==> src/rtl/audio_pkg.sv <==
// Shared types, constants and saturation helper for the audio mixer.
package audio_pkg;

  typedef enum logic [2:0] {
    IDLE, S_BEEP, S_A, S_B, S_C, S_SAT, S_DC, S_OUT
  } state_e;

  localparam logic [17:0]        W_SPK    = 18'd8192;
  localparam logic [17:0]        W_EAR    = 18'd2048;
  localparam logic [17:0]        W_MIC    = 18'd1024;
  localparam int                 AY_SHIFT = 6;
  localparam logic signed [18:0] OFFSET   = 19'sd16384;

  localparam logic [1:0] MODE_MONO = 2'd0;
  localparam logic [1:0] MODE_ABC  = 2'd1;
  localparam logic [1:0] MODE_ACB  = 2'd2;

  function automatic logic [15:0] sat16(input logic signed [18:0] v);
    if (v > 19'sd32767)       return 16'h7FFF;
    else if (v < -19'sd32768) return 16'h8000;
    else                      return v[15:0];
  endfunction

endpackage

==> src/rtl/audio_mixer_dc_block.sv <==
// One-pole DC-blocking high-pass: y = x - x1 + y1 - (y1 >>> SHIFT), saturated.
module dc_block
  import audio_pkg::*;
#(
  parameter int SHIFT = 10
) (
  input  logic        clock,
  input  logic        reset,
  input  logic        en,
  input  logic [15:0] x,
  output logic [15:0] y
);

  logic signed [15:0] x1_q, y1_q;
  logic signed [18:0] xs, x1s, y1s, fb, sum;

  assign xs  = 19'($signed(x));
  assign x1s = 19'(x1_q);
  assign y1s = 19'(y1_q);
  assign fb  = 19'(y1_q >>> SHIFT);
  assign sum = xs - x1s + y1s - fb;
  assign y   = sat16(sum);

  always_ff @(posedge clock) begin
    if (reset) begin
      x1_q <= '0;
      y1_q <= '0;
    end else if (en) begin
      x1_q <= $signed(x);
      y1_q <= $signed(y);
    end
  end

endmodule

==> src/rtl/audio_mixer.sv <==
// Sample-rate mixer: snapshot on strobe, time-multiplexed accumulate,
// offset/saturate, optional DC block, then both words update on one edge.
module audio_mixer
  import audio_pkg::*;
#(
  parameter bit DC_EN    = 1'b1,
  parameter int DC_SHIFT = 10
) (
  input  logic        clock,
  input  logic        reset,
  input  logic        strobe,
  input  logic        speaker,
  input  logic        ear,
  input  logic        mic,
  input  logic [7:0]  a,
  input  logic [7:0]  b,
  input  logic [7:0]  c,
  input  logic [1:0]  mode,
  output logic [15:0] l,
  output logic [15:0] r,
  output logic        valid,
  output logic        busy
);

  state_e      state_q, state_d;
  logic        spk_q, ear_q, mic_q;
  logic [7:0]  a_q, b_q, c_q;
  logic [1:0]  mode_q;
  logic [17:0] accl_q, accl_d, accr_q, accr_d;
  logic [17:0] addl, addr, ch;
  logic [15:0] xl_q, xr_q, yl, yr, l_q, r_q;
  logic        valid_q, mono, acb;

  assign mono = (mode_q == MODE_MONO);
  assign acb  = (mode_q == MODE_ACB);

  always_comb begin
    state_d = state_q;
    accl_d  = accl_q;
    accr_d  = accr_q;
    addl    = '0;
    addr    = '0;
    ch      = '0;
    unique case (state_q)
      IDLE: if (strobe) begin
        state_d = S_BEEP;
        accl_d  = '0;
        accr_d  = '0;
      end
      S_BEEP: begin
        addl    = (spk_q ? W_SPK : 18'd0) + (ear_q ? W_EAR : 18'd0) + (mic_q ? W_MIC : 18'd0);
        addr    = addl;
        state_d = S_A;
      end
      S_A: begin
        ch      = 18'(a_q) << AY_SHIFT;
        addl    = ch;
        addr    = mono ? ch : 18'd0;
        state_d = S_B;
      end
      S_B: begin
        ch      = 18'(b_q) << AY_SHIFT;
        addl    = mono ? ch : acb ? 18'd0 : ch >> 1;
        addr    = mono ? ch : acb ? ch : ch >> 1;
        state_d = S_C;
      end
      S_C: begin
        ch      = 18'(c_q) << AY_SHIFT;
        addl    = mono ? ch : acb ? ch >> 1 : 18'd0;
        addr    = mono ? ch : acb ? ch >> 1 : ch;
        state_d = S_SAT;
      end
      S_SAT: state_d = S_DC;
      // The output load shares the S_DC edge so busy spans six cycles and
      // a new strobe is accepted seven clocks after the previous one.
      S_DC:  state_d = IDLE;
      default: state_d = IDLE;
    endcase
    if (state_q != IDLE) begin
      accl_d = accl_q + addl;
      accr_d = accr_q + addr;
    end
  end

  generate
    if (DC_EN) begin : g_dc
      logic dc_en;
      assign dc_en = (state_q == S_DC);
      dc_block #(.SHIFT(DC_SHIFT)) u_dc_l (
        .clock(clock), .reset(reset), .en(dc_en), .x(xl_q), .y(yl)
      );
      dc_block #(.SHIFT(DC_SHIFT)) u_dc_r (
        .clock(clock), .reset(reset), .en(dc_en), .x(xr_q), .y(yr)
      );
    end else begin : g_bypass
      assign yl = xl_q;
      assign yr = xr_q;
    end
  endgenerate

  always_ff @(posedge clock) begin
    if (reset) begin
      state_q <= IDLE;
      {spk_q, ear_q, mic_q} <= '0;
      {a_q, b_q, c_q}       <= '0;
      mode_q  <= '0;
      accl_q  <= '0;
      accr_q  <= '0;
      xl_q    <= '0;
      xr_q    <= '0;
      l_q     <= '0;
      r_q     <= '0;
      valid_q <= 1'b0;
    end else begin
      state_q <= state_d;
      accl_q  <= accl_d;
      accr_q  <= accr_d;
      valid_q <= 1'b0;
      if (state_q == IDLE && strobe) begin
        {spk_q, ear_q, mic_q} <= {speaker, ear, mic};
        {a_q, b_q, c_q}       <= {a, b, c};
        mode_q <= mode;
      end
      if (state_q == S_SAT) begin
        xl_q <= sat16($signed({1'b0, accl_q}) - OFFSET);
        xr_q <= sat16($signed({1'b0, accr_q}) - OFFSET);
      end
      if (state_q == S_DC) begin
        l_q     <= yl;
        r_q     <= yr;
        valid_q <= 1'b1;
      end
    end
  end

  assign l     = l_q;
  assign r     = r_q;
  assign valid = valid_q;
  assign busy  = (state_q != IDLE);

endmodule

==> config.mk <==
export PLATFORM = asap7
export DESIGN_NAME = audio_mixer
export DESIGN_NICKNAME = d
export VERILOG_FILES = /design/src/rtl/audio_pkg.sv /design/src/rtl/audio_mixer_dc_block.sv /design/src/rtl/audio_mixer.sv
export SDC_FILE = /design/constraint.sdc
export NUM_CORES = 1
export LEC_CHECK = 0
export BUFFER_PORTS_ARGS = -buffer_cell BUFx2_ASAP7_75t_R
export CAP_MARGIN = 20
export CORE_ASPECT_RATIO = 0.7
export CORE_MARGIN = 2.5
export CORE_UTILIZATION = 35
export CORNER = TC
export CTS_CLUSTER_SIZE = 30
export DETAILED_ROUTE_END_ITERATION = 10
export GPL_TIMING_DRIVEN = 0
export PLACE_DENSITY_LB_ADDON = 0.08
export SYNTH_ARGS = -nofsm -noshare
export SYNTH_HDL_FRONTEND = slang
export SYNTH_HIERARCHICAL = 1
export SYNTH_MINIMUM_KEEP_SIZE = 0
export SYNTH_SLANG_ARGS = --single-unit
==> constraint.sdc <==
# times in ps, capacitances in fF
create_clock -name clock -period 1650 [get_ports clock]
set_input_delay 165 -clock clock [delete_from_list [all_inputs] [get_ports clock]]
set_output_delay 165 -clock clock [all_outputs]
set_load 2 [all_outputs]
Word level (Yosys, flattened, before mapping)
Cells that the tools add are included.
{"block": "word_totals", "output_inout_bits": 34, "elab_cells": 81, "regBits": 165}
{"block": "classes", "mux": 29, "n_eq_ne": 8, "n_reduce_logical": 7, "order_cmp": 8, "n_addsub": 12}
{"operator": "two-way mux 16 bit", "n": 8}
{"operator": "case mux 16 bit (4 select lines)", "n": 2}
{"operator": "two-way mux 14 bit", "n": 8}
{"operator": "> comparator 19 x 16 -> 1 bit, second input constant", "n": 4}
{"operator": "< comparator 19 x 16 -> 1 bit, second input constant", "n": 4}
{"operator": "two-way mux 18 bit", "n": 4}
{"operator": "subtractor 18 x 15 -> 19 bit, second input constant", "n": 2}
{"operator": "subtractor 19 x 6 -> 19 bit", "n": 2}
{"operator": "adder 17 x 16 -> 18 bit", "n": 2}
{"operator": "adder 18 bit", "n": 2}
{"operator": "subtractor 16 x 16 -> 17 bit", "n": 2}
{"operator": "two-way mux 13 bit", "n": 2}
{"operator": "case mux 3 bit (6 select lines)", "n": 1}
{"operator": "adder 15 x 11 -> 16 bit", "n": 1}
{"operator": "adder 14 x 12 -> 15 bit", "n": 1}
{"operator": "two-way mux 12 bit", "n": 1}
{"operator": "two-way mux 11 bit", "n": 1}
{"operator": "== test 3 bit, second input constant", "n": 3}
{"operator": "== test 3 x 2 -> 1 bit, second input constant", "n": 2}
{"operator": "nonzero test 2 bit", "n": 2}
{"operator": "== test 3 x 1 -> 1 bit, second input constant", "n": 1}
{"operator": "zero test 3 bit", "n": 1}
{"operator": "two-way mux 3 bit", "n": 1}
{"operator": "nonzero test 3 bit", "n": 1}
{"operator": "6 further kinds", "n": 6}

Longest topological paths before layout
Gate-level depths: netlist of run 1.
{"block": "logic_depth", "ltp_word": 6, "mapped_depth": 17, "mapped_depth_nobuf": 16}

By module
Netlist of run 1, hierarchy kept.
{"mod": "audio_mixer", "area_per_inst_um2": 95.849, "instances": 1, "cells_per_inst": 768}
{"mod": "dc_block", "area_per_inst_um2": 47.618, "instances": 2, "cells_per_inst": 382}

Least setup slack after synthesis of run 1
OpenSTA, ideal clock, no wires.
{"block": "synth_timing", "path_type": "register -> register", "start": "register xl_q[4]", "end": "register l_q[6] (netlist: l[6])", "stages_incl_launch_ff": 18, "synth_period_minus_slack_ps": 665.9, "t_arrival_ps": 645.8, "path_slack_ps": 984.1, "path_cell_list": "DFFHQNx1 > INVx1 > INVx1 > FAx1 > FAx1 > OR2x2 > FAx1 > INVx1 > AO221x1 > AOI21x1 > OA31x2 > AO221x2 > BUFx2 > BUFx2 > OA21x2 > OA21x2 > OR2x2 > OA211x2"}
{"block": "synth_via", "elab_chain_len": 6}
{"element": "start: declaration", "line_no": "audio_mixer.sv:31", "rtl": "logic [15:0] xl_q, xr_q, yl, yr, l_q, r_q;"}
{"element": "start signal: assignment", "line_no": "audio_mixer.sv:125", "rtl": "xl_q <= sat16($signed({1'b0, accl_q}) - OFFSET);"}
{"element": "subtractor 16 x 16 -> 17 bit *", "line_no": "audio_mixer_dc_block.sv:21", "rtl": "assign sum = xs - x1s + y1s - fb;"}
{"element": "adder 17 x 16 -> 18 bit *", "line_no": "audio_mixer_dc_block.sv:21"}
{"element": "subtractor 19 x 6 -> 19 bit *", "line_no": "audio_mixer_dc_block.sv:21"}
{"element": "< comparator 19 x 16 -> 1 bit", "line_no": "audio_pkg.sv:20", "rtl": "else if (v < -19'sd32768) return 16'h8000;"}
{"element": "two-way mux 16 bit", "line_no": "audio_pkg.sv:20"}
{"element": "two-way mux 16 bit *", "line_no": "audio_pkg.sv:19", "rtl": "if (v > 19'sd32767) return 16'h7FFF;"}
{"element": "named net yl[6]", "line_no": "audio_mixer.sv:31"}
{"element": "end signal: assignment", "line_no": "audio_mixer.sv:129", "rtl": "l_q <= yl;"}
{"element": "end: declaration", "line_no": "audio_mixer.sv:31"}
The timed path passes the listed nets; every way through them passes the cells marked *.
A chain may end at the register's enable or synchronous reset.

Final worst setup path of run 1
{"block": "layout_timing", "start": "register xr_q[4]", "end": "register r_q[4] (netlist: r[4])"}
{"block": "layout_via", "elab_chain_len": 6}
{"element": "start: declaration", "line_no": "audio_mixer.sv:31"}
{"element": "start signal: assignment", "line_no": "audio_mixer.sv:126", "rtl": "xr_q <= sat16($signed({1'b0, accr_q}) - OFFSET);"}
{"element": "subtractor 16 x 16 -> 17 bit *", "line_no": "audio_mixer_dc_block.sv:21"}
{"element": "adder 17 x 16 -> 18 bit *", "line_no": "audio_mixer_dc_block.sv:21"}
{"element": "subtractor 19 x 6 -> 19 bit *", "line_no": "audio_mixer_dc_block.sv:21"}
{"element": "< comparator 19 x 16 -> 1 bit", "line_no": "audio_pkg.sv:20"}
{"element": "two-way mux 16 bit", "line_no": "audio_pkg.sv:20"}
{"element": "two-way mux 16 bit *", "line_no": "audio_pkg.sv:19"}
{"element": "named net yr[4]", "line_no": "audio_mixer.sv:31"}
{"element": "end signal: assignment", "line_no": "audio_mixer.sv:130", "rtl": "r_q <= yr;"}
{"element": "end: declaration", "line_no": "audio_mixer.sv:31"}
Marks and branches as above.

==> results.md, run 1 <==
- Layout area overhead: 10.0%
- Routed vias: 13800
- I/O Pins: 66
- Worst setup EP type: register
- Cell Rows: 71
- Setup tns final: 0 ps
- Ant. Diodes: 0
- Final Max Tran Viols: 0
- Post-Syn Area: 191 um2
- Worst R2R Setup Slack: 902 ps
- Pwr/cell area: 2240 nW/um2
- Reg2Reg Depth: 17
- Post-CTS sizing: 0
- Sink Count: 179
- Clock power frac: 32.8%
- Worst path arrival time: 815 ps
- Starting Density: 35.8%
- Min cycle time layout: 748 ps
- Global-route wire length before repair: 7050 um
- CP peak stage delay: 93 ps
- Cell count after synthesis: 1532
- Hold buffers post-CTS: 0
- Syn_nets: 1630
- Ys async rst share: 0%
- 1st-iter DRT viols: 304
- CTS tree: done
- Setup Fix Bufs, Post-CTS: 0
- Residual DRC: 0
- Psw: 0.000154 W
- Die H: 24.5 um
- Worst EP required: 1717 ps
- Final hold slack: 68.5 ps
- Via density: 7.64
- Avg WL per Cell: 2.58 um
- M2 WL: 2380 um
- Synth cell types: 46
- Synth area leader: DFFHQNx1
- GRT Total Usage: 6.87%
- Hold Violations, Final: 0
- Max Cap Viol: 0
- CP startpoint: xr_q[4]
- Num CTS Buffers: 17
- Number of setup violations in the final report: 0
- M3 WL: 1930 um
- Sw Ratio: 32.6%
- Top cell type's share of synthesized area: 27.3%
- Synth area leaders: DFFHQNx1 (27%), OA211x2 (8.4%), FAx1 (7.1%)
- WS Path Type: register to register
- Hold Path Stages: 2
- Max Clk Rate: 1340 MHz
- Critical R2R Capture: r[4]
- M4 wirelength from detailed routing: 306 um
- Leakage: 221 nW
- CP max stage cell: FAx1
- Core Region: 534 um2
- Slew headroom: 34.4%
- Register share of total power: 29.4%
- Number of global-route vias before repair: 12200
- Nets: 1714
- Crit path max fanout: 10
- Gate power share: 37.7%
- Hold endpoint: xr_q[11]
- Hold crit path type: register to register
- Yosys Warn Count: 34
- R2R Path Start: xr_q[4]
- First-pass DRT Iterations: 4
- Worst hold start: xr_q[11]
- Least-Margin Pin Slew: 210 ps
- Root buf cell: BUFx8
- Unrepaired setup endpoints after global routing: no
- Int Pwr: 0.000317 W
- Clk slew on worst S/H paths: 16 ps
- Ys flop type: DFFHQNx1
- Die Span X: 32.9 um
- Placer Congestion: 0.553
- Outcome: completed
- Detailed Place HPWL: 3700 um
- Port Buf Inserts: 65
- # H-tree levels: 4
- CTS Buffer Depth: 2
- Remaining antenna violation count: 0
- WL final: 4660 um
- Share of layout cells above drive strength 1: 45.1%
- Avg Inst Size Synth: 0.125 um2
- CP cell instances: INVx1, INVx1, FAx1, FAx1, OR2x2, FAx1, INVx1, AO221x1, AOI21x1, OA31x2, AO221x2, BUFx2, BUFx2, OA21x2, OA21x2, OR2x2, OA211x2
- Largest net degree at the start of global routing: 19
- Clk Latency, worst-skew pair: 84 ps
- Part of the cycle the worst path needs: 45.3%
- Yosys reg bits: 179
- Die ar.: 808 um2
- Total grt overflow: 0
- CP startpoint kind: register
- Clock skew: 7.99 ps
- Max VDD drop: 0.00107 V
- Seq/Total Area, Yosys: 27.3%
flip-flops by register name, indices dropped and copies added, names as in the netlist:
signal / flops
l: 16
g_dc.u_dc_l/y1_q: 16
r: 16
accl_q: 13
c_q: 8
b_q: 8
spk_q: 1
accr_q: 13
xl_q: 12
valid: 1
mic_q: 1
state_q: 3
xr_q: 12
g_dc.u_dc_r/y1_q: 16
mode_q: 2
a_q: 8
g_dc.u_dc_l/x1_q: 16
g_dc.u_dc_r/x1_q: 16
ear_q: 1
kinds of logic (layout without fill, tap and decap cells):
family	count (synthesis)	count (layout)	synth area share (%)
fa+ha+maj	102	102	9.52
simple gates	430	430	20.7
flops	179	179	27.3
xor+xnor	86	86	7.27
buf+inv	289	386	8.26
compound gates	446	446	26.9
area by class of cell:
| cell class | instances | area [um2] |
|---|---|---|
| buffer | 85 | 6.84 |
| clock buffer | 20 | 6.39 |
| clock inverter | 12 | 2.86 |
| fill | 2693 | 324 |
| inverter | 204 | 8.95 |
| multi-input combinational | 1064 | 123 |
| sequential | 179 | 52.2 |
| tap | 178 | 5.19 |
| timing repair buffer | 65 | 4.74 |
power by group through the flow:
stage / clock network [W] / logic, W / registers (W)
after floorplan: 0 / 0.000156 / 0.000142
after global placement: 0 / 0.000178 / 0.000143
after detailed placement: 0 / 0.000178 / 0.000143
after CTS: 0.000157 / 0.000179 / 0.000139
after global routing: 0.000161 / 0.000187 / 0.000139
final: 0.000155 / 0.000178 / 0.000139
metrics by stage:
stage,total power [W],utilization (%),instances,worst slack (ps),cell area (um2)
after floorplan,0.000298,-,1532,984,191
after global placement,0.000321,37.6,1775,899,201
after detailed placement,0.000321,37.6,1775,897,201
after CTS,0.000474,39.4,1807,899,210
after global routing,0.000487,39.4,1807,870,210
final,0.000471,39.4,1807,902,210
cell usage in the layout, fill, tap and decap left out, types with 8 or more instances in the layout:
| cell | netlist | routed |
|---|---|---|
| BUFx6f | 8 | 8 |
| AOI21x1 | 30 | 30 |
| OR2x2 | 85 | 85 |
| OR4x1 | 26 | 26 |
| MAJx2 | 36 | 36 |
| NOR2x1 | 47 | 47 |
| OA21x2 | 89 | 89 |
| XOR2x2 | 20 | 20 |
| BUFx16f | 0 | 16 |
| OR3x1 | 32 | 32 |
| AND3x1 | 24 | 24 |
| AND2x2 | 69 | 69 |
| NAND2x1 | 118 | 118 |
| FAx1 | 66 | 66 |
| XNOR2x2 | 59 | 59 |
| AO21x1 | 108 | 108 |
| OAI21x1 | 11 | 11 |
| NAND3x1 | 9 | 9 |
| INVx1 | 202 | 202 |
| BUFx2 | 75 | 140 |
| AO221x1 | 9 | 9 |
| DFFHQNx1 | 179 | 179 |
| OA31x2 | 12 | 12 |
| OA211x2 | 138 | 138 |
routing by layer:
metal	vias up	track usage, %	part of all wire (%)
M7	-	0	0
M6	0	0	0.021
M5	2	0.887	0.97
M4	55	1.96	6.6
M3	528	11.3	41
M2	8000	19.5	51
M1	5228	-	-
Yosys cell counts, types with 32 or more instances:
master / count
OR3x1: 32
NAND2x1: 118
NOR2x1: 47
INVx1: 202
MAJx2: 36
OR2x2: 85
AND2x2: 69
BUFx2: 75
OA21x2: 89
AO21x1: 108
XNOR2x2: 59
DFFHQNx1: 179
FAx1: 66
OA211x2: 138
worst max-delay path: cells and delay by family (launching register included):
kind / cells / cell delay [ps]
AND/OR/NAND/NOR: 2 / 55
AO/OA/AOI/OAI: 7 / 209
flip-flops: 1 / 54
buffers and inverters: 5 / 194
adder cells (fa/ha/maj): 3 / 213
how the worst max path moves through the flow:
stage / endpoint / slack, ps / depth (start not counted)
floorplan: l[6] / 984 / 17
global placement: l[3] / 899 / 17
detailed placement: l[3] / 897 / 17
CTS: l[3] / 899 / 17
global route: l[3] / 870 / 17
finish: r[4] / 902 / 17
Note: power is estimated with default switching activity, not from simulation.
==> run 2, diff against run 1 <==
Settings changed: ABC_AREA set to 1.
Clock period 1650 ps to 640 ps, I/O delays scaled along.
==> results.md, run 2 <==
- 1st-iter DRT viols: 218 (was 304)
- Outcome: completed (unchanged)
- Number of setup violations in the final report: 0 (unchanged)
- Min cycle time layout: 612 ps (was 748 ps)
- Unrepaired setup endpoints after global routing: no (unchanged)
- Detailed Place HPWL: 4400 um (was 3700 um)
- WL final: 5310 um (was 4660 um)
- Largest net degree at the start of global routing: 18 (was 19)
- Placer Congestion: 0.584 (was 0.553)
- Synth area leaders: DFFHQNx1 (24%), AOI21x1 (10%), OA21x2 (9.2%) (was DFFHQNx1 (27%), OA211x2 (8.4%), FAx1 (7.1%))
- Max Clk Rate: 1630 MHz (was 1340 MHz)
- Syn_nets: 1922 (was 1630)
- Die H: 25.8 um (was 24.5 um)
- Avg WL per Cell: 2.44 um (was 2.58 um)
- Global-route wire length before repair: 7970 um (was 7050 um)
- Worst setup EP type: register (unchanged)
- Worst EP required: 708 ps (was 1717 ps)
- Synth area leader: DFFHQNx1 (unchanged)
- Residual DRC: 0 (unchanged)
- Placed instance area: 227 um2 (was 201 um2)
- Cell count after synthesis: 1824 (was 1532)
- Total grt overflow: 0 (unchanged)
- Clk slew on worst S/H paths: 16 ps (about the same)
- Ys flop type: DFFHQNx1 (unchanged)
- WS Path Type: register to register (unchanged)
- Routed vias: 15100 (was 13800)
- FILL cells: 3110 (was 2693)
- Share of layout cells above drive strength 1: 32.1% (was 45.1%)
- Port Buf Inserts: 65 (unchanged)
- Hold Violations, Final: 0 (unchanged)
- Final Max Tran Viols: 0 (unchanged)
- Cell Rows: 76 (was 71)
- Ant. Diodes: 0 (unchanged)
- Core Region: 608 um2 (was 534 um2)
- Crit path max fanout: 12 (was 10)
- First-pass DRT Iterations: 3 (was 4)
- Number of global-route vias before repair: 13500 (was 12200)
- Top cell type's share of synthesized area: 24.1% (was 27.3%)
- Count leader, synth: INVx1 (unchanged)
- Worst hold start: ear (was xr_q[11])
- Commonest non-fill, non-tap cells in the layout: INVx1 (306), NAND2x1 (216), OA21x2 (196), AOI21x1 (188), DFFHQNx1 (177) (was INVx1 (202), DFFHQNx1 (179), BUFx2 (140), OA211x2 (138), NAND2x1 (118))
- Commonest non-fill, non-tap cell in the layout: INVx1 (unchanged)
- Yosys reg bits: 179 (unchanged)
- Remaining antenna violation count: 0 (unchanged)
- Hold crit path type: input pin to register (was register to register)
- Post-Place Cells: 2080 (was 1775)
- Layout area overhead: 11.0% (was 10.0%)
- CP peak stage delay: 72 ps (was 93 ps)
- Leakage: 247 nW (was 221 nW)
- Layout Cells excl Fill: 2175 (was 1807)
- Final hold slack: 6.44 ps (was 68.5 ps)
- Num CTS Buffers: 17 (unchanged)
- Nets: 2069 (was 1714)
- Seq/Total Area, Yosys: 24.1% (was 27.3%)
- CP delay by family, top: adder cells (unchanged)
- Synth top cells by count: INVx1 (308), NAND2x1 (216), OA21x2 (196) (was INVx1 (202), DFFHQNx1 (179), OA211x2 (138))
- Root buf cell: BUFx8 (unchanged)
- Ys async rst share: 0% (unchanged)
- Synth cell types: 38 (was 46)
- Avg Inst Size Synth: 0.119 um2 (was 0.125 um2)
- CP startpoint kind: register (unchanged)
- Slew headroom: 55.7% (was 34.4%)
- Sink Count: 179 (unchanged)
- CTS Buffer Depth: 2 (unchanged)
- # H-tree levels: 4 (unchanged)
- Least-Margin Pin Slew: 142 ps (was 210 ps)
- Setup tns final: 0 ps (unchanged)
- Max Cap Viol: 0 (unchanged)
- Yosys Warn Count: 34 (unchanged)
- Fin area: 240 um2 (was 210 um2)
- Starting Density: 35.6% (was 35.8%)
- Via density: 6.94 (was 7.64)
- Post-Syn Area: 216 um2 (was 191 um2)
- CP startpoint: xr_q[4] (unchanged)
- Clock skew: 8.29 ps (was 7.99 ps)
- R2R Path Start: xr_q[4] (unchanged)
- Pwr/cell area: 5820 nW/um2 (was 2240 nW/um2)
- Part of the cycle the worst path needs: 95.6% (was 45.3%)
- Die Span X: 34.7 um (was 32.9 um)
- Worst path arrival time: 680 ps (was 815 ps)
- Max VDD drop: 0.00253 V (was 0.00107 V)
- Die ar.: 896 um2 (was 808 um2)
- CP max stage cell: FAx1 (unchanged)
- Clk Latency, worst-skew pair: 83 ps (was 84 ps)
- CP cell instances: INVx3, INVx1, FAx1, BUFx3, FAx1, INVx1, NAND2x2, FAx1, NAND2x1, AOI21x1, AOI21x1, OAI21x1, XOR2x2, OAI21x1, BUFx12f, AOI21x1, INVx2, OA21x2 (was INVx1, INVx1, FAx1, FAx1, OR2x2, FAx1, INVx1, AO221x1, AOI21x1, OA31x2, AO221x2, BUFx2, BUFx2, OA21x2, OA21x2, OR2x2, OA211x2)
- CP Buf/Inv Count: 6 (was 5)
- GRT Total Usage: 7.10% (was 6.87%)
- I/O Pins: 66 (unchanged)
- CTS tree: done (unchanged)
## run 2: cell count changes after synthesis, sizes merged, moves of 64 or more
cell and change:
OA211 -112, INV +135, NOR2 +124, OR2 -85, OAI21 +102, NAND2 +119, OA21 +107, AO21 -64
AOI21 +158
## run 2: timing repair
action                                 in CTS  in global routing
pin swaps                                   6                 13
setup endpoints to repair                  56                 45
hold buffers                               24                  1
gates resized for setup                     4                  2
endpoints found under the hold margin      24                  1
setup buffers                               7                 31
## run 2: path summary, 6_finish.rpt
check | end | slack (ps) | cells after the start
setup / recovery | r[5] | 28 | 18
hold / removal | ear_q | 6 | 2
setup reg to reg | r[5] | 28 | 18
hold reg to reg | g_dc.u_dc_l/y1_q[2] | 66 | 2
## run 2: final cells by class
cell class | count | area (um2) | area share, %
inverter | 339 | 15.4 | 6.41
tap | 191 | 5.57 | 2.32
sequential | 179 | 52.2 | 21.7
clock inverter | 9 | 1.40 | 0.583
timing repair buffer | 128 | 10.2 | 4.24
multi-input combinational | 1239 | 142 | 59.1
clock buffer | 23 | 6.65 | 2.77
buffer | 67 | 6.84 | 2.85
## run 2: report_power, final
part	internal [W]	switching [W]	leakage, nW
combinational	0.000247	0.000403	196
sequential	0.000351	0.0000104	39.5
clock	0.000229	0.000158	11.7
## run 2: cell families after synthesis
kind of cell	after synthesis	synth area share [%]
compound gates	582	29.6
buf+inv	406	10.2
flops	179	24.1
fa+ha+maj	68	6.35
xor+xnor	90	6.71
simple gates	499	22.9
## run 2: stage by stage
step	power [W]	worst slack (ps)	utilization, %
2_1_floorplan	0.000914	31.4	-
3_5_place_dp	0.00100	-51.8	37.3
4_1_cts	0.00139	9.08	39.0
6_report	0.00140	27.9	39.5
3_3_place_gp	0.00100	-43.5	37.3
5_1_grt	0.00145	1.25	39.5
## run 2: routing by layer
| metal | GRT usage, % | wire (um) |
|---|---|---|
| M2 | 19.0 | 2600 |
| M3 | 12.8 | 2350 |
| M4 | 2.03 | 287 |
| M5 | 0.846 | 69 |
| M6 | 0 | 0 |
| M7 | 0 | 0 |
==> run 3, diff against run 2 <==
Settings changed: CELL_PAD_IN_SITES_DETAIL_PLACEMENT set to 1, CELL_PAD_IN_SITES_GLOBAL_PLACEMENT set to 2.
==> results.md, run 3 (synthesis results as in run 2) <==
- Outcome: completed (unchanged)
- Post-layout util: 39.6% (was 39.5%)
- Die Span X: 34.7 um (unchanged)
- Max VDD drop: 0.00234 V (was 0.00253 V)
- CTS Buffer Depth: 2 (unchanged)
- Share of layout cells above drive strength 1: 32.0% (was 32.1%)
- First-pass DRT Iterations: 3 (unchanged)
- Port Buf Inserts: 65 (unchanged)
- Number of global-route vias before repair: 13900 (was 13500)
- M4 wirelength from detailed routing: 253 um (was 287 um)
- Pwr/cell area: 5930 nW/um2 (was 5820 nW/um2)
- Ant. Diodes: 0 (unchanged)
- Least-Margin Pin Slew: 151 ps (was 142 ps)
- Hold Violations, Final: 0 (unchanged)
- Sink Count: 179 (unchanged)
- Setup slack after layout: 29.4 ps (was 27.9 ps)
- Clk Latency, worst-skew pair: 87 ps (was 83 ps)
- Slew headroom: 52.8% (was 55.7%)
- Overall power: 0.00143 W (was 0.00140 W)
- Detailed Place HPWL: 4580 um (was 4400 um)
- CP max stage cell: FAx1 (unchanged)
- CP peak stage delay: 104 ps (was 72 ps)
- Clk slew on worst S/H paths: 16 ps (about the same)
- Placed instance area: 227 um2 (unchanged)
- Cell Rows: 76 (unchanged)
- Unrepaired setup endpoints after global routing: no (unchanged)
- Core Region: 608 um2 (unchanged)
- Nets: 2068 (was 2069)
- # H-tree levels: 4 (unchanged)
- Starting Density: 35.6% (unchanged)
- CP startpoint kind: register (unchanged)
- CTS tree: done (unchanged)
- Commonest non-fill, non-tap cell in the layout: INVx1 (unchanged)
- Largest net degree at the start of global routing: 18 (unchanged)
- Max Clk Rate: 1640 MHz (was 1630 MHz)
- Placer Congestion: 0.572 (was 0.584)
- Worst EP required: 709 ps (was 708 ps)
- Fin area: 241 um2 (was 240 um2)
- Via density: 6.90 (was 6.94)
- Max Cap Viol: 0 (unchanged)
- Crit path max fanout: 12 (unchanged)
- Die ar.: 896 um2 (unchanged)
- Final hold slack: 19.0 ps (was 6.44 ps)
- 1st-iter DRT viols: 162 (was 218)
- I/O Pins: 66 (unchanged)
- CP Buf/Inv Count: 3 (was 6)
- Global-route wire length before repair: 8280 um (was 7970 um)
- Leakage: 247 nW (about the same)
- Worst path arrival time: 679 ps (was 680 ps)
- Die H: 25.8 um (unchanged)
- Commonest non-fill, non-tap cells in the layout: INVx1 (306), NAND2x1 (216), OA21x2 (196), AOI21x1 (188), DFFHQNx1 (177) (unchanged)
- Final Max Tran Viols: 0 (unchanged)
- Layout area overhead: 11.3% (was 11.0%)
- Worst setup EP type: register (unchanged)
- Remaining antenna violation count: 0 (unchanged)
- CP delay by family, top: adder cells (unchanged)
- Number of setup violations in the final report: 0 (unchanged)
- M3 WL: 2430 um (was 2350 um)
- Hold crit path type: input pin to register (unchanged)
- WL final: 5460 um (was 5310 um)
- FILL cells: 3850 (was 3110)
- Part of the cycle the worst path needs: 95.4% (was 95.6%)
- M2 WL: 2720 um (was 2600 um)
- Residual DRC: 0 (unchanged)
- Dpl ws: -54.5 ps (was -51.8 ps)
- Num CTS Buffers: 17 (unchanged)
- Total grt overflow: 0 (unchanged)
- Root buf cell: BUFx8 (unchanged)
- Avg WL per Cell: 2.51 um (was 2.44 um)
- Min cycle time layout: 611 ps (was 612 ps)
- CP cell instances: FAx1, INVx1, FAx1, XNOR2x2, NOR2x1, AND2x2, AOI21x1, OAI21x1, XOR2x2, OAI21x1, BUFx12f, AOI21x1, INVx2, OA21x2 (was INVx3, INVx1, FAx1, BUFx3, FAx1, INVx1, NAND2x2, FAx1, NAND2x1, AOI21x1, AOI21x1, OAI21x1, XOR2x2, OAI21x1, BUFx12f, AOI21x1, INVx2, OA21x2)
- WS Path Type: register to register (unchanged)
- Clock skew: 9.76 ps (was 8.29 ps)
- GRT Total Usage: 7.42% (was 7.10%)
- Routed vias: 15000 (was 15100)
run 3: cell count changes in the layout (fill, tap and decap cells not counted):
cell and change:
BUFx24 +2, CKINVDCx5p33 +1, INVx6 -1, BUFx10 -1, BUFx2 +4, INVx3 +1
BUFx3 -3, BUFx6f -2, INVx5 -2
run 3: timing repair:
action	in CTS	in global routing
endpoints found under the hold margin	29	0
setup buffers	11	22
resized for setup	4	2
hold buffers	29	0
pin swaps	8	5
endpoints found under the setup margin	60	45
run 3: per-layer routing:
metal / share of wire, % / vias to the layer above / GRT usage, %
M3: 44 / 408 / 13.4
M2: 50 / 8625 / 19.9
M1: - / 5918 / -
M5: 1.1 / 0 / 1.21
M7: 0 / - / 0
M6: 0 / 0 / 0
M4: 4.6 / 53 / 1.63
run 3: final timing paths:
kind	start	end	slack [ps]	depth (start not counted)
max	g_dc.u_dc_r/y1_q[15]	r[5]	29	14
min	c[0]	c_q[0]	19	3
max reg2reg	g_dc.u_dc_r/y1_q[15]	r[5]	29	14
min reg2reg	xl_q[15]	g_dc.u_dc_l/x1_q[15]	65	2
run 3: power breakdown:
group	internal, W	switching, W	total (W)
sequential	0.000350	0.0000105	0.000361
clock	0.000253	0.000159	0.000412
combinational	0.000250	0.000404	0.000654
total	0.000853	0.000573	0.00143
run 3: cell type report:
type | count | area [um2] | area share (%)
flip-flops and latches | 179 | 52.2 | 21.7
clock buffers | 24 | 7.32 | 3.04
clock inverters | 8 | 1.47 | 0.612
plain buffers | 67 | 6.84 | 2.84
inverters | 339 | 15.4 | 6.39
multi-input cells | 1239 | 142 | 59.0
repair buffers | 127 | 9.91 | 4.12
well taps | 191 | 5.57 | 2.31
run 3: metrics by stage:
stage | setup TNS, ps | cells
detailed placement | -2165 | 2080
global placement | -1769 | 2080
floorplan | 0 | 1824
global route | 0 | 2174
finish | 0 | 2174
CTS | 0 | 2152
run 3: tightest hold or removal path: stages:
cell and delay [ps]:
BUFx2 15, BUFx2 17, OA21x2 22
